## config.mk

```make
export PLATFORM = ihp-sg13g2
export DESIGN_NAME = cmm_sfifo_ex_flat
export DESIGN_NICKNAME = d
export VERILOG_FILES = /design/src/rtl/cmm_sfifo_ex_if.sv /design/src/rtl/cmm_sfifo_ex.sv /design/src/flat_wrapper.sv
export SDC_FILE = /design/constraint.sdc
export NUM_CORES = 1
export LEC_CHECK = 0
export BUFFER_PORTS_ARGS = -buffer_cell sg13g2_buf_2
export CAP_MARGIN = 10
export CORE_UTILIZATION = 55
export DETAILED_ROUTE_END_ITERATION = 6
export GPL_TIMING_DRIVEN = 0
export PLACE_DENSITY_LB_ADDON = 0.3
export SLEW_MARGIN = 5
export SYNTH_ARGS = -nofsm -noshare
export SYNTH_HDL_FRONTEND = slang
export SYNTH_SLANG_ARGS = --single-unit
```

## constraint.sdc

```tcl
create_clock -name clk -period 1.6 [get_ports clk]
set_input_delay 0.16 -clock clk [delete_from_list [all_inputs] [get_ports clk]]
set_output_delay 0.16 -clock clk [all_outputs]
set_load 0.02 [all_outputs]
```

## src/rtl/cmm_sfifo_ex_if.sv

```systemverilog
// cmm_sfifo_ex_if: push/pop bus of the single-clock FIFO.
//   master: the user side; drives push/din/pop/clr_err and observes data and status.
//   slave : the FIFO side; returns dout, full/empty/afull/aempty, count, oflw/uflw.
// C_DW and C_DEPTH must match the parameters of the attached cmm_sfifo_ex.
interface cmm_sfifo_ex_if #(
    parameter int unsigned C_DW    = 32,
    parameter int unsigned C_DEPTH = 6
);
    localparam int unsigned C_CW = $clog2(C_DEPTH + 1);

    logic            push;
    logic [C_DW-1:0] din;
    logic            pop;
    logic [C_DW-1:0] dout;
    logic            full;
    logic            empty;
    logic            afull;
    logic            aempty;
    logic [C_CW-1:0] count;
    logic            oflw;
    logic            uflw;
    logic            clr_err;

    modport master (
        output push, din, pop, clr_err,
        input  dout, full, empty, afull, aempty, count, oflw, uflw
    );

    modport slave (
        input  push, din, pop, clr_err,
        output dout, full, empty, afull, aempty, count, oflw, uflw
    );
endinterface

```

## src/rtl/cmm_sfifo_ex.sv

```systemverilog
// cmm_sfifo_ex: single-clock FIFO of any depth >= 2.
// Features: registered-read or show-ahead output, almost-full/almost-empty
// thresholds, live fill count, sticky overflow/underflow flags.
// Ports:
//   clk   - clock, every register on the rising edge
//   rst_n - synchronous active-low reset
//   fif   - slave side of cmm_sfifo_ex_if (push/din/pop/clr_err in;
//           dout/full/empty/afull/aempty/count/oflw/uflw out)
module cmm_sfifo_ex #(
    parameter int unsigned C_DW        = 32,
    parameter int unsigned C_DEPTH     = 6,
    parameter int unsigned C_AFULL_TH  = 4,
    parameter int unsigned C_AEMPTY_TH = 1,
    parameter int unsigned C_FWFT      = 0
) (
    input  logic          clk,
    input  logic          rst_n,
    cmm_sfifo_ex_if.slave fif
);
    localparam int unsigned      C_AW      = $clog2(C_DEPTH);
    localparam int unsigned      C_CW      = $clog2(C_DEPTH + 1);
    localparam logic [C_AW-1:0]  LAST_IDX  = C_AW'(C_DEPTH - 1);
    localparam logic [C_CW-1:0]  DEPTH_CNT = C_CW'(C_DEPTH);
    localparam logic [C_CW-1:0]  AFULL_CNT = C_CW'(C_AFULL_TH);
    localparam logic [C_CW-1:0]  AEMPT_CNT = C_CW'(C_AEMPTY_TH);

    logic [C_DW-1:0] mem [C_DEPTH];

    logic [C_AW-1:0] wptr;
    logic [C_AW-1:0] rptr;
    logic [C_AW-1:0] wptr_inc;
    logic [C_AW-1:0] rptr_inc;
    logic [C_CW-1:0] count_q;
    logic [C_CW-1:0] count_nxt;
    logic            full_q;
    logic            empty_q;
    logic            afull_q;
    logic            aempty_q;
    logic            oflw_q;
    logic            uflw_q;
    logic            push_ok;
    logic            pop_ok;

    // Acceptance, pointer increment with explicit wrap, and next fill count.
    // A push into a full FIFO is taken only when a pop frees a slot this cycle.
    always_comb begin
        pop_ok    = fif.pop & ~empty_q;
        push_ok   = fif.push & (~full_q | pop_ok);
        wptr_inc  = (wptr == LAST_IDX) ? '0 : wptr + C_AW'(1);
        rptr_inc  = (rptr == LAST_IDX) ? '0 : rptr + C_AW'(1);
        count_nxt = count_q;
        if (push_ok && !pop_ok) begin
            count_nxt = count_q + C_CW'(1);
        end else if (pop_ok && !push_ok) begin
            count_nxt = count_q - C_CW'(1);
        end
    end

    // Pointers, count, status flags (from next count) and sticky error flags.
    always_ff @(posedge clk) begin
        if (!rst_n) begin
            wptr     <= '0;
            rptr     <= '0;
            count_q  <= '0;
            full_q   <= 1'b0;
            empty_q  <= 1'b1;
            afull_q  <= 1'b0;
            aempty_q <= 1'b1;
            oflw_q   <= 1'b0;
            uflw_q   <= 1'b0;
        end else begin
            if (push_ok) begin
                wptr <= wptr_inc;
            end
            if (pop_ok) begin
                rptr <= rptr_inc;
            end
            count_q  <= count_nxt;
            full_q   <= (count_nxt == DEPTH_CNT);
            empty_q  <= (count_nxt == '0);
            afull_q  <= (count_nxt >= AFULL_CNT);
            aempty_q <= (count_nxt <= AEMPT_CNT);
            // A new reject in the same cycle as clr_err keeps the flag set.
            oflw_q   <= (oflw_q & ~fif.clr_err) | (fif.push & ~push_ok);
            uflw_q   <= (uflw_q & ~fif.clr_err) | (fif.pop & ~pop_ok);
        end
    end

    // Storage array; contents survive reset, only the pointers are cleared.
    always_ff @(posedge clk) begin
        if (rst_n && push_ok) begin
            mem[wptr] <= fif.din;
        end
    end

    generate
        if (C_FWFT != 0) begin : g_fwft
            // Per-entry written bits keep an unwritten slot from showing X on dout.
            logic [C_DEPTH-1:0] wr_vld;

            always_ff @(posedge clk) begin
                if (!rst_n) begin
                    wr_vld <= '0;
                end else if (push_ok) begin
                    wr_vld[wptr] <= 1'b1;
                end
            end

            // Head entry straight from storage; depends on rptr only, not on pop.
            assign fif.dout = wr_vld[rptr] ? mem[rptr] : '0;
        end else begin : g_rreg
            logic [C_DW-1:0] dout_q;

            // Registered read: load the head on an accepted pop, hold otherwise.
            always_ff @(posedge clk) begin
                if (!rst_n) begin
                    dout_q <= '0;
                end else if (pop_ok) begin
                    dout_q <= mem[rptr];
                end
            end

            assign fif.dout = dout_q;
        end
    endgenerate

    assign fif.count  = count_q;
    assign fif.full   = full_q;
    assign fif.empty  = empty_q;
    assign fif.afull  = afull_q;
    assign fif.aempty = aempty_q;
    assign fif.oflw   = oflw_q;
    assign fif.uflw   = uflw_q;
endmodule

```

## src/flat_wrapper.sv

```systemverilog
// flat-port wrapper written by rule: the top's interface ports become plain ports
module cmm_sfifo_ex_flat 
#(
    parameter int unsigned C_DW        = 32,
    parameter int unsigned C_DEPTH     = 6,
    parameter int unsigned C_AFULL_TH  = 4,
    parameter int unsigned C_AEMPTY_TH = 1,
    parameter int unsigned C_FWFT      = 0
)
  (clk, rst_n, fif_push, fif_din, fif_pop, fif_clr_err, fif_dout, fif_full, fif_empty, fif_afull, fif_aempty, fif_count, fif_oflw, fif_uflw);
  cmm_sfifo_ex_if #(.C_DW(C_DW), .C_DEPTH(C_DEPTH)) fif_i ();
  input  logic clk;
  input  logic rst_n;
  input wire logic [$bits(fif_i.push)-1:0] fif_push;
  input wire logic [$bits(fif_i.din)-1:0] fif_din;
  input wire logic [$bits(fif_i.pop)-1:0] fif_pop;
  input wire logic [$bits(fif_i.clr_err)-1:0] fif_clr_err;
  output wire logic [$bits(fif_i.dout)-1:0] fif_dout;
  output wire logic [$bits(fif_i.full)-1:0] fif_full;
  output wire logic [$bits(fif_i.empty)-1:0] fif_empty;
  output wire logic [$bits(fif_i.afull)-1:0] fif_afull;
  output wire logic [$bits(fif_i.aempty)-1:0] fif_aempty;
  output wire logic [$bits(fif_i.count)-1:0] fif_count;
  output wire logic [$bits(fif_i.oflw)-1:0] fif_oflw;
  output wire logic [$bits(fif_i.uflw)-1:0] fif_uflw;
  assign fif_i.push = fif_push;
  assign fif_i.din = fif_din;
  assign fif_i.pop = fif_pop;
  assign fif_i.clr_err = fif_clr_err;
  assign fif_dout = fif_i.dout;
  assign fif_full = fif_i.full;
  assign fif_empty = fif_i.empty;
  assign fif_afull = fif_i.afull;
  assign fif_aempty = fif_i.aempty;
  assign fif_count = fif_i.count;
  assign fif_oflw = fif_i.oflw;
  assign fif_uflw = fif_i.uflw;
  cmm_sfifo_ex #(.C_DW(C_DW), .C_DEPTH(C_DEPTH), .C_AFULL_TH(C_AFULL_TH), .C_AEMPTY_TH(C_AEMPTY_TH), .C_FWFT(C_FWFT)) u_core (.clk(clk), .rst_n(rst_n), .fif(fif_i));
endmodule
```

# Word level (Yosys, flattened, before mapping)
# Memories as Yosys holds them, arrays and structs flattened. A register that Yosys moved wholly into a read port is not among the register bits.
# Index checks and enable logic that the tools add are counted.
[op_classes] n_addsub=4 n_lt_le_gt_ge=2 eq_ne=3 muxes=6 n_bitwise=14 reduce_logical=7
[op_table] operator="$mux W3" count=4
[op_table] operator="$add A3 B1 Y3 const B" count=3
[op_table] operator="$eq A3 B3 Y1 const B" count=3
[op_table] operator="$and A1 B1 Y1" count=6
[op_table] operator="$not A1 Y1" count=5
[op_table] operator="$ge A3 B3 Y1 const B" count=1
[op_table] operator="$le A3 B1 Y1 const B" count=1
[op_table] operator="$logic_and A1 B1 Y1" count=3
[op_table] operator="$logic_not A1 Y1" count=3
[op_table] operator="$logic_not A3 Y1" count=1
[op_table] operator="$or A1 B1 Y1" count=3
[op_table] operator="$sub A3 B1 Y3 const B" count=1
[op_table] operator="$mux W1" count=2
[word_totals] regBits=15 mem_bits_rw=192 out_inout_bits=41 elab_cells=46 n_memories=1
[mem_list] memory="u_core.mem" depth=6 width=32 read_ports=1 rd_clocked_by_memory_dff=1 wr=1 line_no="cmm_sfifo_ex.sv:27" source="logic [C_DW-1:0] mem [C_DEPTH];"

# Depth between registers and ports, before layout
# Gate-level depths: netlist of run 1.
[depth] depth_word=9 ltp_mapped=7 mapped_depth_nobuf=4

# Least setup slack after synthesis of run 1
# Ideal clock, no wire load.
[synth_timing] path_type="register to register" start="reg u_core.empty_q, in the netlist u_core.fif.empty" end="mem u_core.mem[1][10]" setup_ps=122 arrival_ps=1206 setup_slack_ps=272 path_stages_with_launch=8 period_less_slack_ps=1328 path_cell_list="dfrbpq_1 -> nor2b_2 -> buf_8 -> o21ai_1 -> buf_4 -> nor4_2 -> buf_8 -> mux2_1"
[synth_via] elab_chain_len=7
[synth_lines] item="from (decl)" line_no="cmm_sfifo_ex.sv:36" source="logic empty_q;"
[synth_lines] item="from (signal assigned)" line_no="cmm_sfifo_ex.sv:80" source="empty_q <= (count_nxt == '0);"
[synth_lines] item="$not A1 Y1" line_no="cmm_sfifo_ex.sv:47" source="pop_ok = fif.pop & ~empty_q;"
[synth_lines] item="$and A1 B1 Y1" line_no="cmm_sfifo_ex.sv:47"
[synth_lines] item="$or A1 B1 Y1" line_no="cmm_sfifo_ex.sv:48" source="push_ok = fif.push & (~full_q | pop_ok);"
[synth_lines] item="$and A1 B1 Y1" line_no="cmm_sfifo_ex.sv:48"
[synth_lines] item="$logic_and A1 B1 Y1" line_no="cmm_sfifo_ex.sv:91" source="if (rst_n && push_ok) begin"
[synth_lines] item="$mux W1" line_no="cmm_sfifo_ex.sv:91"
[synth_lines] item="$mux W1 (not written as such)" line_no="cmm_sfifo_ex.sv:92" source="mem[wptr] <= fif.din;"
[synth_lines] item="to (decl)" line_no="cmm_sfifo_ex.sv:27"
# Every way passes these cells.

# Final worst setup path of run 1
# Ends and elaborated chain as after synthesis.

==> implementation parameters, run 1 <==
Parameter                              Value

Outcome
  Outcome    completed

Job
  Number of max-capacitance violations reported    0

Yosys
  Synth top area share    0.5983
  Dominant combinational cell family by area after synthesis    multiplexers
  Register bit total from synthesis    between 200 and 250
  Mux cell area share after synthesis    0.3046
  Xor/xnor share of the synthesized area    0.002979
  Post-synthesis average cell area    roughly 26 um2
  Yosys Warn Count    1
  Share of synthesized area occupied by flip-flops and latches    0.5983
  Simple-gate area share of the yosys netlist    0.02253
  Netlist area before placement    around 20,000 um2
  Cell count after synthesis    ~750
  Leading cell types by total area after synthesis    dfrbpq_1 60%, mux2_1 24%, mux4_1 6.3%
  Leading area contributor after synthesis    dfrbpq_1
  Area fraction in compound gates after synthesis    0.02405
  Count of distinct cell types in the synthesized netlist    31

Placed design
  Half-perimeter wire length after placement    23,900 um
  Final Wtd Congestion    approximately 0.5
  Number of placed cells counting well taps    between 1,000 and 1,500
  Count of input and output buffers    43

Clocking
  Maximum level of the CTS H-tree    3
  Clk sinks    around 240
  Later-pin clock latency in the skew report    0.29 ns
  Root buf cell    buf_8
  Cts bufs inserted    39
  CTS clk-pin slew, worst paths    0.03 ns
  TritonCTS clock tree    built
  Maximum buffer depth of the clock tree    3
  Number of hold-repair buffers added at the cts stage    0

Worst setup path
  Worst-path cell with the longest stage delay    dfrbpq_1
  CP Capture Type    flop
  Critical path endpoint    u_core.mem[1][10]$_DFFE_PP_
  RR Endpoint    u_core.mem[1][10]$_DFFE_PP_
  Arrival time worst endpoint    about 1.7 ns
  Worst reg-to-reg setup slack    just over 0.05 ns
  Highest cell delay on the worst timing path    around 0.2 ns
  Startpoint of the most critical setup path    u_core.fif.empty$_SDFF_PN1_
  Largest fanout on the critical path    8
  CP Launch Type    flop
  R2r worst-path depth    11
  Critical Setup Path Class    reg -> reg
  Series of cell instances along the critical path    nor2b_2 -> buf_8 -> o21ai_1 -> buf_2 -> buf_4 -> buf_2 -> nor4_2 -> buf_8 -> buf_8 -> buf_2 -> mux2_1
  Endpoint required time on the critical path    approximately 1.8 ns
  Source of the worst register-to-register timing path    u_core.fif.empty$_SDFF_PN1_

STA
  Max Fclk    around 650 MHz
  Clock period minus final worst setup slack    1.548 ns
  Share of the clock period used by the worst path    0.9676
  Final number of setup-violating endpoints    0
  Tightest Pin Transition    about 0.36 ns
  Pins over their slew limit    0
  Number of hold violations in the final report    0
  Total negative setup slack    0 ns
  Setup skew after layout    0.006698 ns
  Max-slew headroom at the worst pin    0.8558
  Pins over their fanout limit    0

Die
  Core ar.    34,760 um2
  Height of the die    around 220 um
  DIE WIDTH    223.2 um
  Floorplan die area    around 50,000 um2
  Inserted tap cell count    0
  I/O pins    78
  Initial cell density of the core    0.5607
  Row count    49

Layout
  Top library cells by usage in the layout, fill and taps aside    260 x mux2_1, 238 x dfrbpq_1, 238 x tiehi
  Fraction of final layout cells with drive strength greater than 1    0.1289
  Net count reported at finish    roughly 1,200
  Number of standard cells in the final layout excluding fillers    1,117
  Filler Cell Count    roughly 1,500
  Area growth, synth to finish    22.05%
  Most common library cell in the layout ignoring fill and taps    mux2_1
  Diodes inserted    0
  Final core occ    0.6843

Routing
  ANT nets after route    0
  Via Count    approximately 6,300
  Number of remaining DRC errors    0
  Iter 0 DRT Violations    220
  Number of vias per cell    ~5.7
  Post-route Metal2 wirelength    approximately 18,000 um
  Routed wire per std cell    just under 30 um
  Metal3 Routed Length    ~15,000 um
  Detailed Route WL    between 30,000 and 40,000 um
  Number of search-and-repair iterations in the first detailed-routing pass    4
  Detailed-routed wire length on Metal4    between 500 and 600 um

Global routing
  Global Route Usage Sum    0.08764
  Initial antenna violation count    0
  Metal2 Usage GRT    0.2179
  Metal4 demand-to-capacity share in global routing    0.0005233
  Most utilized layer in the global route result    Metal2
  Number of global-route vias before repair    approximately 7,000
  Global-route wire length before repair    around 51,000 um
  Grt Metal3 use    0.1404
  Largest net degree at the start of global routing    9
  Total overflow reported by the global router    0

Hold path
  Path category of the worst min-delay check    in -> reg

Power and ir drop
  Total leakage power    approximately 860 nW
  Power per cell area    approximately 720 nW/um2
  Overall power of the completed layout    between 15 and 20 mW
  Maximum vdd drop    0.008602 V
## synth_stat cells, drive strengths merged
cell type / count
xnor2: 3
dfrbpq: 238
buf: 84
a21oi: 5
mux2: 260
and2: 3
nor2: 10
xor2: 1
a221oi: 2
tiehi: 1
or2: 1
nand3: 1
nor3: 5
a22oi: 33
nand2: 8
mux4: 32
nand4: 1
inv: 38
nor2b: 3
nand2b: 4
o21ai: 4
or3: 2
or4: 2
nand3b: 1
nor4: 3
## metal layers
| metal | share of wire | vias up |
|---|---|---|
| Metal1 | - | 3374 |
| Metal5 | 0.00073 | - |
| Metal4 | 0.016 | 4 |
| Metal2 | 0.54 | 2872 |
| Metal3 | 0.45 | 74 |
## flip-flops by register name, indices dropped and copies added (netlist names)
signal             flops
u_core.fif.aempty      1
u_core.fif.afull       1
u_core.fif.count       2
u_core.fif.dout       32
u_core.fif.empty       1
u_core.fif.full        1
u_core.fif.oflw        1
u_core.fif.uflw        1
u_core.mem           192
u_core.rptr            3
u_core.wptr            3
## how the worst min path moves through the flow
stage                                     startpoint                    endpoint  slack [ns]  cells past startpoint
after global routing                     fif_clr_err  u_core.fif.oflw$_SDFF_PN0_        0.06                      4
after detailed placement  u_core.fif.oflw$_SDFF_PN0_  u_core.fif.oflw$_SDFF_PN0_        0.30                      2
final                                    fif_clr_err  u_core.fif.oflw$_SDFF_PN0_        0.07                      4
after CTS                                fif_clr_err  u_core.fif.oflw$_SDFF_PN0_        0.05                      4
after global placement    u_core.fif.uflw$_SDFF_PN0_  u_core.fif.uflw$_SDFF_PN0_        0.30                      2
after floorplan                              fif_pop  u_core.fif.uflw$_SDFF_PN0_        0.30                      2
## cell families (layout without fill, tap and decap cells)
group,Yosys count,after routing
AO/OA/AOI/OAI,44,44
other,1,238
multiplexers,292,292
XOR/XNOR,4,4
flip-flops,238,238
AND/OR/NAND/NOR,44,44
buffers and inverters,122,257
## what timing repair did
action | in CTS | in global routing
pin swaps | 3 | 0
endpoints found under the hold margin | 0 | 0
setup buffers | 10 | 1
endpoints found under the setup margin | 143 | 149
gates resized for setup | 24 | 16
## metrics by stage
stage	hold slack [ns]	instance area, um2	setup WS, ns
global route	0.05800	23790	-0.01858
finish	0.07334	23790	0.05184
CTS	0.05298	23700	0.003611
detailed placement	0.3011	21880	-0.4833
global placement	0.2962	21600	-0.008347
floorplan	0.2977	21210	0.2721
## critical path, delay by kind of cell (launching register included)
family	cells	cell delay, ns
buffers and inverters	7	0.77
AND/OR/NAND/NOR	2	0.20
flip-flops	1	0.20
AO/OA/AOI/OAI	1	0.06
multiplexers	1	0.20
## cell type report
cell class	count	area, um2	area share
clock buffer	41	1664	0.06994
tie	238	1727	0.07261
sequential	238	11660	0.4901
timing repair buffer	93	903.6	0.03798
buffer	84	713.1	0.02997
inverter	38	206.8	0.008695
multi-input combinational	384	6907	0.2904
clock inverter	1	7.258	0.0003051
## power by group
group	switching (mW)	total (mW)	internal, mW
clock network	1.72	5.03	3.32
logic	0.771	2.00	1.23
registers	0.403	10.1	9.67
total	2.89	17.1	14.2
Power figures use the tool's default switching activity.
==> inputs of run 2 (changes only) <==
RECOVER_POWER = 100   (was default)
==> run 2 against run 1 <==
- fmax is essentially flat
- die area is the same
- sequential power is essentially flat
- register-to-register slack is essentially flat
- combinational power is essentially flat
- cell count is the same
- setup slack lost 0.00085 ns
- clock skew is essentially flat
- non-clock buffer count is the same
- utilization shrank 0.21 points
- critical path depth is the same
- clock-buffer cell count is the same
- critical endpoint unchanged
==> implementation parameters, run 2 (synthesis gave the netlist of run 1 again) <==
Parameter                              Value

Outcome
  Outcome    completed (unchanged)

Routing
  Number of remaining DRC errors    0 (unchanged)
  Number of search-and-repair iterations in the first detailed-routing pass    4 (unchanged)
  Routed wire per std cell    29.46 um (was 29.47 um)
  Detailed Route WL    32,900 um (was 32,920 um)
  Via Count    6,296 (was 6,324)
  Iter 0 DRT Violations    232 (was 220)
  Number of vias per cell    5.637 (was 5.662)
  ANT nets after route    0 (unchanged)

Clocking
  TritonCTS clock tree    built (unchanged)
  Maximum buffer depth of the clock tree    3 (unchanged)
  Clk sinks    238 (unchanged)
  Cts bufs inserted    39 (unchanged)
  Maximum level of the CTS H-tree    3 (unchanged)
  Root buf cell    buf_8 (unchanged)
  CTS clk-pin slew, worst paths    0.03 ns (about the same)
  Later-pin clock latency in the skew report    0.29 ns (about the same)

STA
  Number of hold violations in the final report    0 (unchanged)
  Pins over their fanout limit    0 (unchanged)
  Share of the clock period used by the worst path    0.9681 (was 0.9676)
  Max Fclk    645.6 MHz (was 645.9 MHz)
  Max-slew headroom at the worst pin    0.8539 (was 0.8558)
  Clock period minus final worst setup slack    1.549 ns (was 1.548 ns)
  Tightest Pin Transition    0.3663 ns (was 0.3616 ns)
  Setup skew after layout    0.006662 ns (was 0.006698 ns)
  Final setup margin    0.05099 ns (was 0.05184 ns)
  Worst-case hold slack    0.07519 ns (was 0.07334 ns)
  Final number of setup-violating endpoints    0 (unchanged)
  Pins over their slew limit    0 (unchanged)

Die
  Height of the die    223.2 um (unchanged)
  Inserted tap cell count    0 (unchanged)
  Core ar.    34,760 um2 (unchanged)
  DIE WIDTH    223.2 um (unchanged)
  Row count    49 (unchanged)
  Floorplan die area    49,840 um2 (unchanged)
  Initial cell density of the core    0.5607 (unchanged)
  I/O pins    78 (unchanged)

Placed design
  Post-Place Worst Slack    -0.4833 ns (unchanged)
  Final Wtd Congestion    0.4906 (unchanged)
  Half-perimeter wire length after placement    23,900 um (unchanged)
  Number of placed cells counting well taps    1,064 (unchanged)
  Count of input and output buffers    43 (unchanged)
  Instance area after placement    21,880 um2 (unchanged)

Layout
  Fraction of final layout cells with drive strength greater than 1    0.09221 (was 0.1289)
  Diodes inserted    0 (unchanged)
  Area growth, synth to finish    21.67% (was 22.05%)
  Net count reported at finish    1,153 (unchanged)
  Most flops, register    u_core.mem (unchanged)
  Top library cells by usage in the layout, fill and taps aside    260 x mux2_1, 238 x dfrbpq_1, 238 x tiehi (unchanged)
  Most common library cell in the layout ignoring fill and taps    mux2_1 (unchanged)
  Finished layout cell area    23,710 um2 (was 23,790 um2)
  Final core occ    0.6822 (was 0.6843)
  Number of standard cells in the final layout excluding fillers    1,117 (unchanged)
  Max reg flops    192 (unchanged)

Worst setup path
  Endpoint required time on the critical path    1.77 ns (about the same)
  Worst reg-to-reg setup slack    0.05 ns (about the same)
  Critical Setup Path Class    reg -> reg (unchanged)
  CP Launch Type    flop (unchanged)
  Arrival time worst endpoint    1.72 ns (about the same)
  Largest fanout on the critical path    8 (unchanged)
  Source of the worst register-to-register timing path    u_core.fif.empty$_SDFF_PN1_ (unchanged)
  RR Endpoint    u_core.mem[1][10]$_DFFE_PP_ (unchanged)
  R2r worst-path depth    11 (unchanged)
  CP Capture Type    flop (unchanged)

Global routing
  Global-route wire length before repair    50,660 um (unchanged)
  Initial antenna violation count    0 (unchanged)
  Largest net degree at the start of global routing    9 (unchanged)
  Number of global-route vias before repair    6,913 (unchanged)
  Global Route Usage Sum    0.08764 (unchanged)
  Total overflow reported by the global router    0 (unchanged)

Power and ir drop
  Total leakage power    858.5 nW (was 858.9 nW)
  Maximum vdd drop    0.008601 V (was 0.008602 V)
  Power per cell area    720.3 nW/um2 (was 719.1 nW/um2)

Hold path
  Path category of the worst min-delay check    in -> reg (unchanged)
  Worst Hold Endpoint    u_core.fif.oflw$_SDFF_PN0_ (unchanged)
  Count of cells along the worst hold path    4 (unchanged)
  Hold_sp    fif_clr_err (unchanged)

Job
  Number of max-capacitance violations reported    0 (unchanged)
## run 2: layout make-up
| cell class | instances | area [um2] |
|---|---|---|
| Timing Repair Buffer | 93 | 829.2 |
| Buffer | 84 | 713.1 |
| Fill cell | 1512 | 11050 |
| Tie cell | 238 | 1727 |
| Clock buffer | 41 | 1664 |
| Sequential cell | 238 | 11660 |
| Inverter | 38 | 206.8 |
| Clock inverter | 1 | 7.258 |
| Multi-Input combinational cell | 384 | 6907 |
## run 2: worst max-delay path, cell delays in order, from the launching register on
cell	delay (ns)
dfrbpq_1	0.20
nor2b_2	0.07
buf_8	0.09
o21ai_1	0.06
buf_2	0.10
buf_4	0.09
buf_2	0.12
nor4_2	0.13
buf_8	0.13
buf_8	0.07
buf_2	0.17
mux2_1	0.20
## run 2: report_power, final
part	internal, mW	switching (mW)
Combinational	1.21	0.769
Clock	3.32	1.72
Sequential	9.67	0.401
Total	14.2	2.89
## run 2: worst max path at each step
stage | start | endpoint | slack (ns)
2_1_floorplan | u_core.fif.empty$_SDFF_PN1_ | u_core.mem[1][10]$_DFFE_PP_ | 0.27
3_3_place_gp | fif_pop | u_core.mem[1][27]$_DFFE_PP_ | -0.008
3_5_place_dp | fif_pop | u_core.mem[1][27]$_DFFE_PP_ | -0.48
4_1_cts | u_core.fif.empty$_SDFF_PN1_ | u_core.mem[4][20]$_DFFE_PP_ | 0.004
5_1_grt | u_core.fif.empty$_SDFF_PN1_ | u_core.mem[2][15]$_DFFE_PP_ | -0.02
6_report | u_core.fif.empty$_SDFF_PN1_ | u_core.mem[1][10]$_DFFE_PP_ | 0.05
## run 2: per-layer routing
metal   track usage  up-vias  wire length [um]
Metal2       0.2179     2856             17640
Metal1            -     3374                 -
Metal3       0.1404       66             14730
Metal5            0        -                 0
Metal4    0.0005233        0               523
## run 2: metrics by stage
step,TNS [ns],total power [mW]
after CTS,0,17.15
after floorplan,0,11.57
after global placement,-0.02312,12.00
after global routing,-0.1308,17.59
final,0,17.08
after detailed placement,-35.11,12.11
## run 2: what timing repair did
item | 4_1_cts | 5_1_grt
hold buffers | 0 | 0
pin swaps | 3 | 0
setup buffers | 10 | 1
endpoints found under the setup margin | 143 | 149
gates resized for setup | 24 | 16
==> inputs of run 3 (changes only) <==
clock period = 1.8 ns   (was 1.6 ns; I/O delays follow)
==> run 3 against run 2 <==
- clock skew is essentially flat
- non-clock buffer count down 9
- largest power group unchanged
- fmax down 8.8%
- clock power is 11% lower
- routed wire length is 0.65% lower
==> implementation parameters, run 3 (synthesis gave the netlist of run 1 again) <==
Parameter                              Value

STA
  Pins over their fanout limit    0 (unchanged)
  Share of the clock period used by the worst path    0.9440 (was 0.9681)
  Total negative setup slack    0 ns (unchanged)
  Max-slew headroom at the worst pin    0.8096 (was 0.8539)
  Max Fclk    588.5 MHz (was 645.6 MHz)
  Tightest Pin Transition    0.4773 ns (was 0.3663 ns)
  Setup skew after layout    0.006885 ns (was 0.006662 ns)
  Worst-case hold slack    0.09425 ns (was 0.07519 ns)
  Pins over their slew limit    0 (unchanged)
  Setup repair after global routing missed its margin    no
  Clock period minus final worst setup slack    1.699 ns (was 1.549 ns)
  Number of hold violations in the final report    0 (unchanged)
  Final number of setup-violating endpoints    0 (unchanged)

Layout
  Max reg flops    192 (unchanged)
  Most common library cell in the layout ignoring fill and taps    mux2_1 (unchanged)
  Diodes inserted    0 (unchanged)
  Top library cells by usage in the layout, fill and taps aside    260 x mux2_1, 238 x dfrbpq_1, 238 x tiehi (unchanged)
  Number of standard cells in the final layout excluding fillers    1,108 (was 1,117)
  Sequential cell area in the final layout    11,660 um2 (unchanged)
  Net count reported at finish    1,144 (was 1,153)
  Fraction of final layout cells with drive strength greater than 1    0.06679 (was 0.09221)
  Area growth, synth to finish    20.56% (was 21.67%)
  Multi-input gate area    6904 um2 (was 6907 um2)
  Finished layout cell area    23,500 um2 (was 23,710 um2)
  Most flops, register    u_core.mem (unchanged)
  Filler Cell Count    1,526 (was 1,512)

Outcome
  Outcome    completed (unchanged)

Global routing
  Number of global-route vias before repair    6,897 (was 6,913)
  Global Route Usage Sum    0.08726 (was 0.08764)
  Grt Metal3 use    0.1404 (unchanged)
  Most utilized layer in the global route result    Metal2 (unchanged)
  Total overflow reported by the global router    0 (unchanged)
  Global-route wire length before repair    50,440 um (was 50,660 um)
  Initial antenna violation count    0 (unchanged)
  Metal2 Usage GRT    0.2167 (was 0.2179)
  Largest net degree at the start of global routing    9 (unchanged)
  Metal4 demand-to-capacity share in global routing    0 (was 0.0005233)

Power and ir drop
  Power per cell area    645.3 nW/um2 (was 720.3 nW/um2)
  Total leakage power    866.3 nW (was 858.5 nW)
  Overall power of the completed layout    15.16 mW (was 17.08 mW)
  Maximum vdd drop    0.007591 V (was 0.008601 V)

Clocking
  TritonCTS clock tree    built (unchanged)
  Maximum buffer depth of the clock tree    3 (unchanged)
  Number of hold-repair buffers added at the cts stage    0 (unchanged)
  Root buf cell    buf_8 (unchanged)
  Maximum level of the CTS H-tree    3 (unchanged)
  CTS clk-pin slew, worst paths    0.02 ns (was 0.03 ns)
  Clk sinks    238 (unchanged)
  Later-pin clock latency in the skew report    0.30 ns (was 0.29 ns)
  Cts bufs inserted    39 (unchanged)

Worst setup path
  Arrival time worst endpoint    1.87 ns (was 1.72 ns)
  CP Capture Type    flop (unchanged)
  Endpoint required time on the critical path    1.97 ns (was 1.77 ns)
  Largest fanout on the critical path    8 (unchanged)
  Critical Setup Path Class    reg -> reg (unchanged)
  CP Launch Type    flop (unchanged)

Routing
  Number of remaining DRC errors    0 (unchanged)
  ANT nets after route    0 (unchanged)
  Iter 0 DRT Violations    264 (was 232)
  Number of search-and-repair iterations in the first detailed-routing pass    4 (unchanged)
  Via Count    6,284 (was 6,296)
  Number of vias per cell    5.671 (was 5.637)
  Routed wire per std cell    29.50 um (was 29.46 um)
  Detailed Route WL    32,690 um (was 32,900 um)

Hold path
  Path category of the worst min-delay check    in -> reg (unchanged)

Die
  Floorplan die area    49,840 um2 (unchanged)
  Height of the die    223.2 um (unchanged)
  Core ar.    34,760 um2 (unchanged)
  I/O pins    78 (unchanged)
  Initial cell density of the core    0.5607 (unchanged)
  DIE WIDTH    223.2 um (unchanged)
  Row count    49 (unchanged)
  Inserted tap cell count    0 (unchanged)

Placed design
  Number of placed cells counting well taps    1,064 (unchanged)
  Count of input and output buffers    43 (unchanged)
  Half-perimeter wire length after placement    23,900 um (unchanged)
  Instance area after placement    21,880 um2 (unchanged)
  Final Wtd Congestion    0.4906 (unchanged)

Job
  Number of max-capacitance violations reported    0 (unchanged)
[run 3: report_power, final]
part | switching, mW | internal [mW]
clock | 1.53 | 2.95
sequential | 0.356 | 8.60
combinational | 0.678 | 1.06
[run 3: routing by layer]
metal | share of wire | wire (um) | vias up
Metal1 | - | - | 3356
Metal2 | 0.53 | 17480 | 2850
Metal3 | 0.45 | 14740 | 74
Metal4 | 0.013 | 437 | 4
Metal5 | 0.0010 | 34 | -
[run 3: path summary, 6_finish.rpt]
| check | startpoint | endpoint | slack, ns | cells after the start |
|---|---|---|---|---|
| worst max-delay path | u_core.fif.empty$_SDFF_PN1_ | u_core.mem[1][10]$_DFFE_PP_ | 0.10 | 10 |
| worst min register to register | u_core.fif.oflw$_SDFF_PN0_ | u_core.fif.oflw$_SDFF_PN0_ | 0.31 | 2 |
| worst min-delay path | fif_clr_err | u_core.fif.oflw$_SDFF_PN0_ | 0.09 | 4 |
| worst max register to register | u_core.fif.empty$_SDFF_PN1_ | u_core.mem[1][10]$_DFFE_PP_ | 0.10 | 10 |
[run 3: worst max-delay path, cell delays in order, from the launching register on]
cell      delay (ns)
dfrbpq_1        0.20
nor2b_2         0.07
buf_8           0.09
o21ai_1         0.10
buf_4           0.11
buf_1           0.16
nor4_2          0.15
buf_8           0.13
buf_8           0.07
buf_1           0.26
mux2_1          0.23
[run 3: repair_timing]
action                     CTS  global route
pin swaps                    1             2
setup endpoints to repair   89            29
resized for setup            7             4
setup buffers                2             0
[run 3: area by class of cell]
cell class / instances / share of cell area
plain buffers: 84 / 0.02896
clock buffers: 41 / 0.07081
clock inverters: 1 / 0.0003089
inverters: 38 / 0.008802
multi-input cells: 384 / 0.2938
flip-flops and latches: 238 / 0.4962
tie cells: 238 / 0.07351
repair buffers: 84 / 0.02764
[run 3: per-stage QoR]
| stage | worst slack [ns] | utilization |
|---|---|---|
| floorplan | 0.4721 | - |
| global placement | 0.1717 | 0.6214 |
| detailed placement | -0.3033 | 0.6295 |
| CTS | 0.03293 | 0.6788 |
| global route | 0.002262 | 0.6760 |
| finish | 0.1008 | 0.6760 |
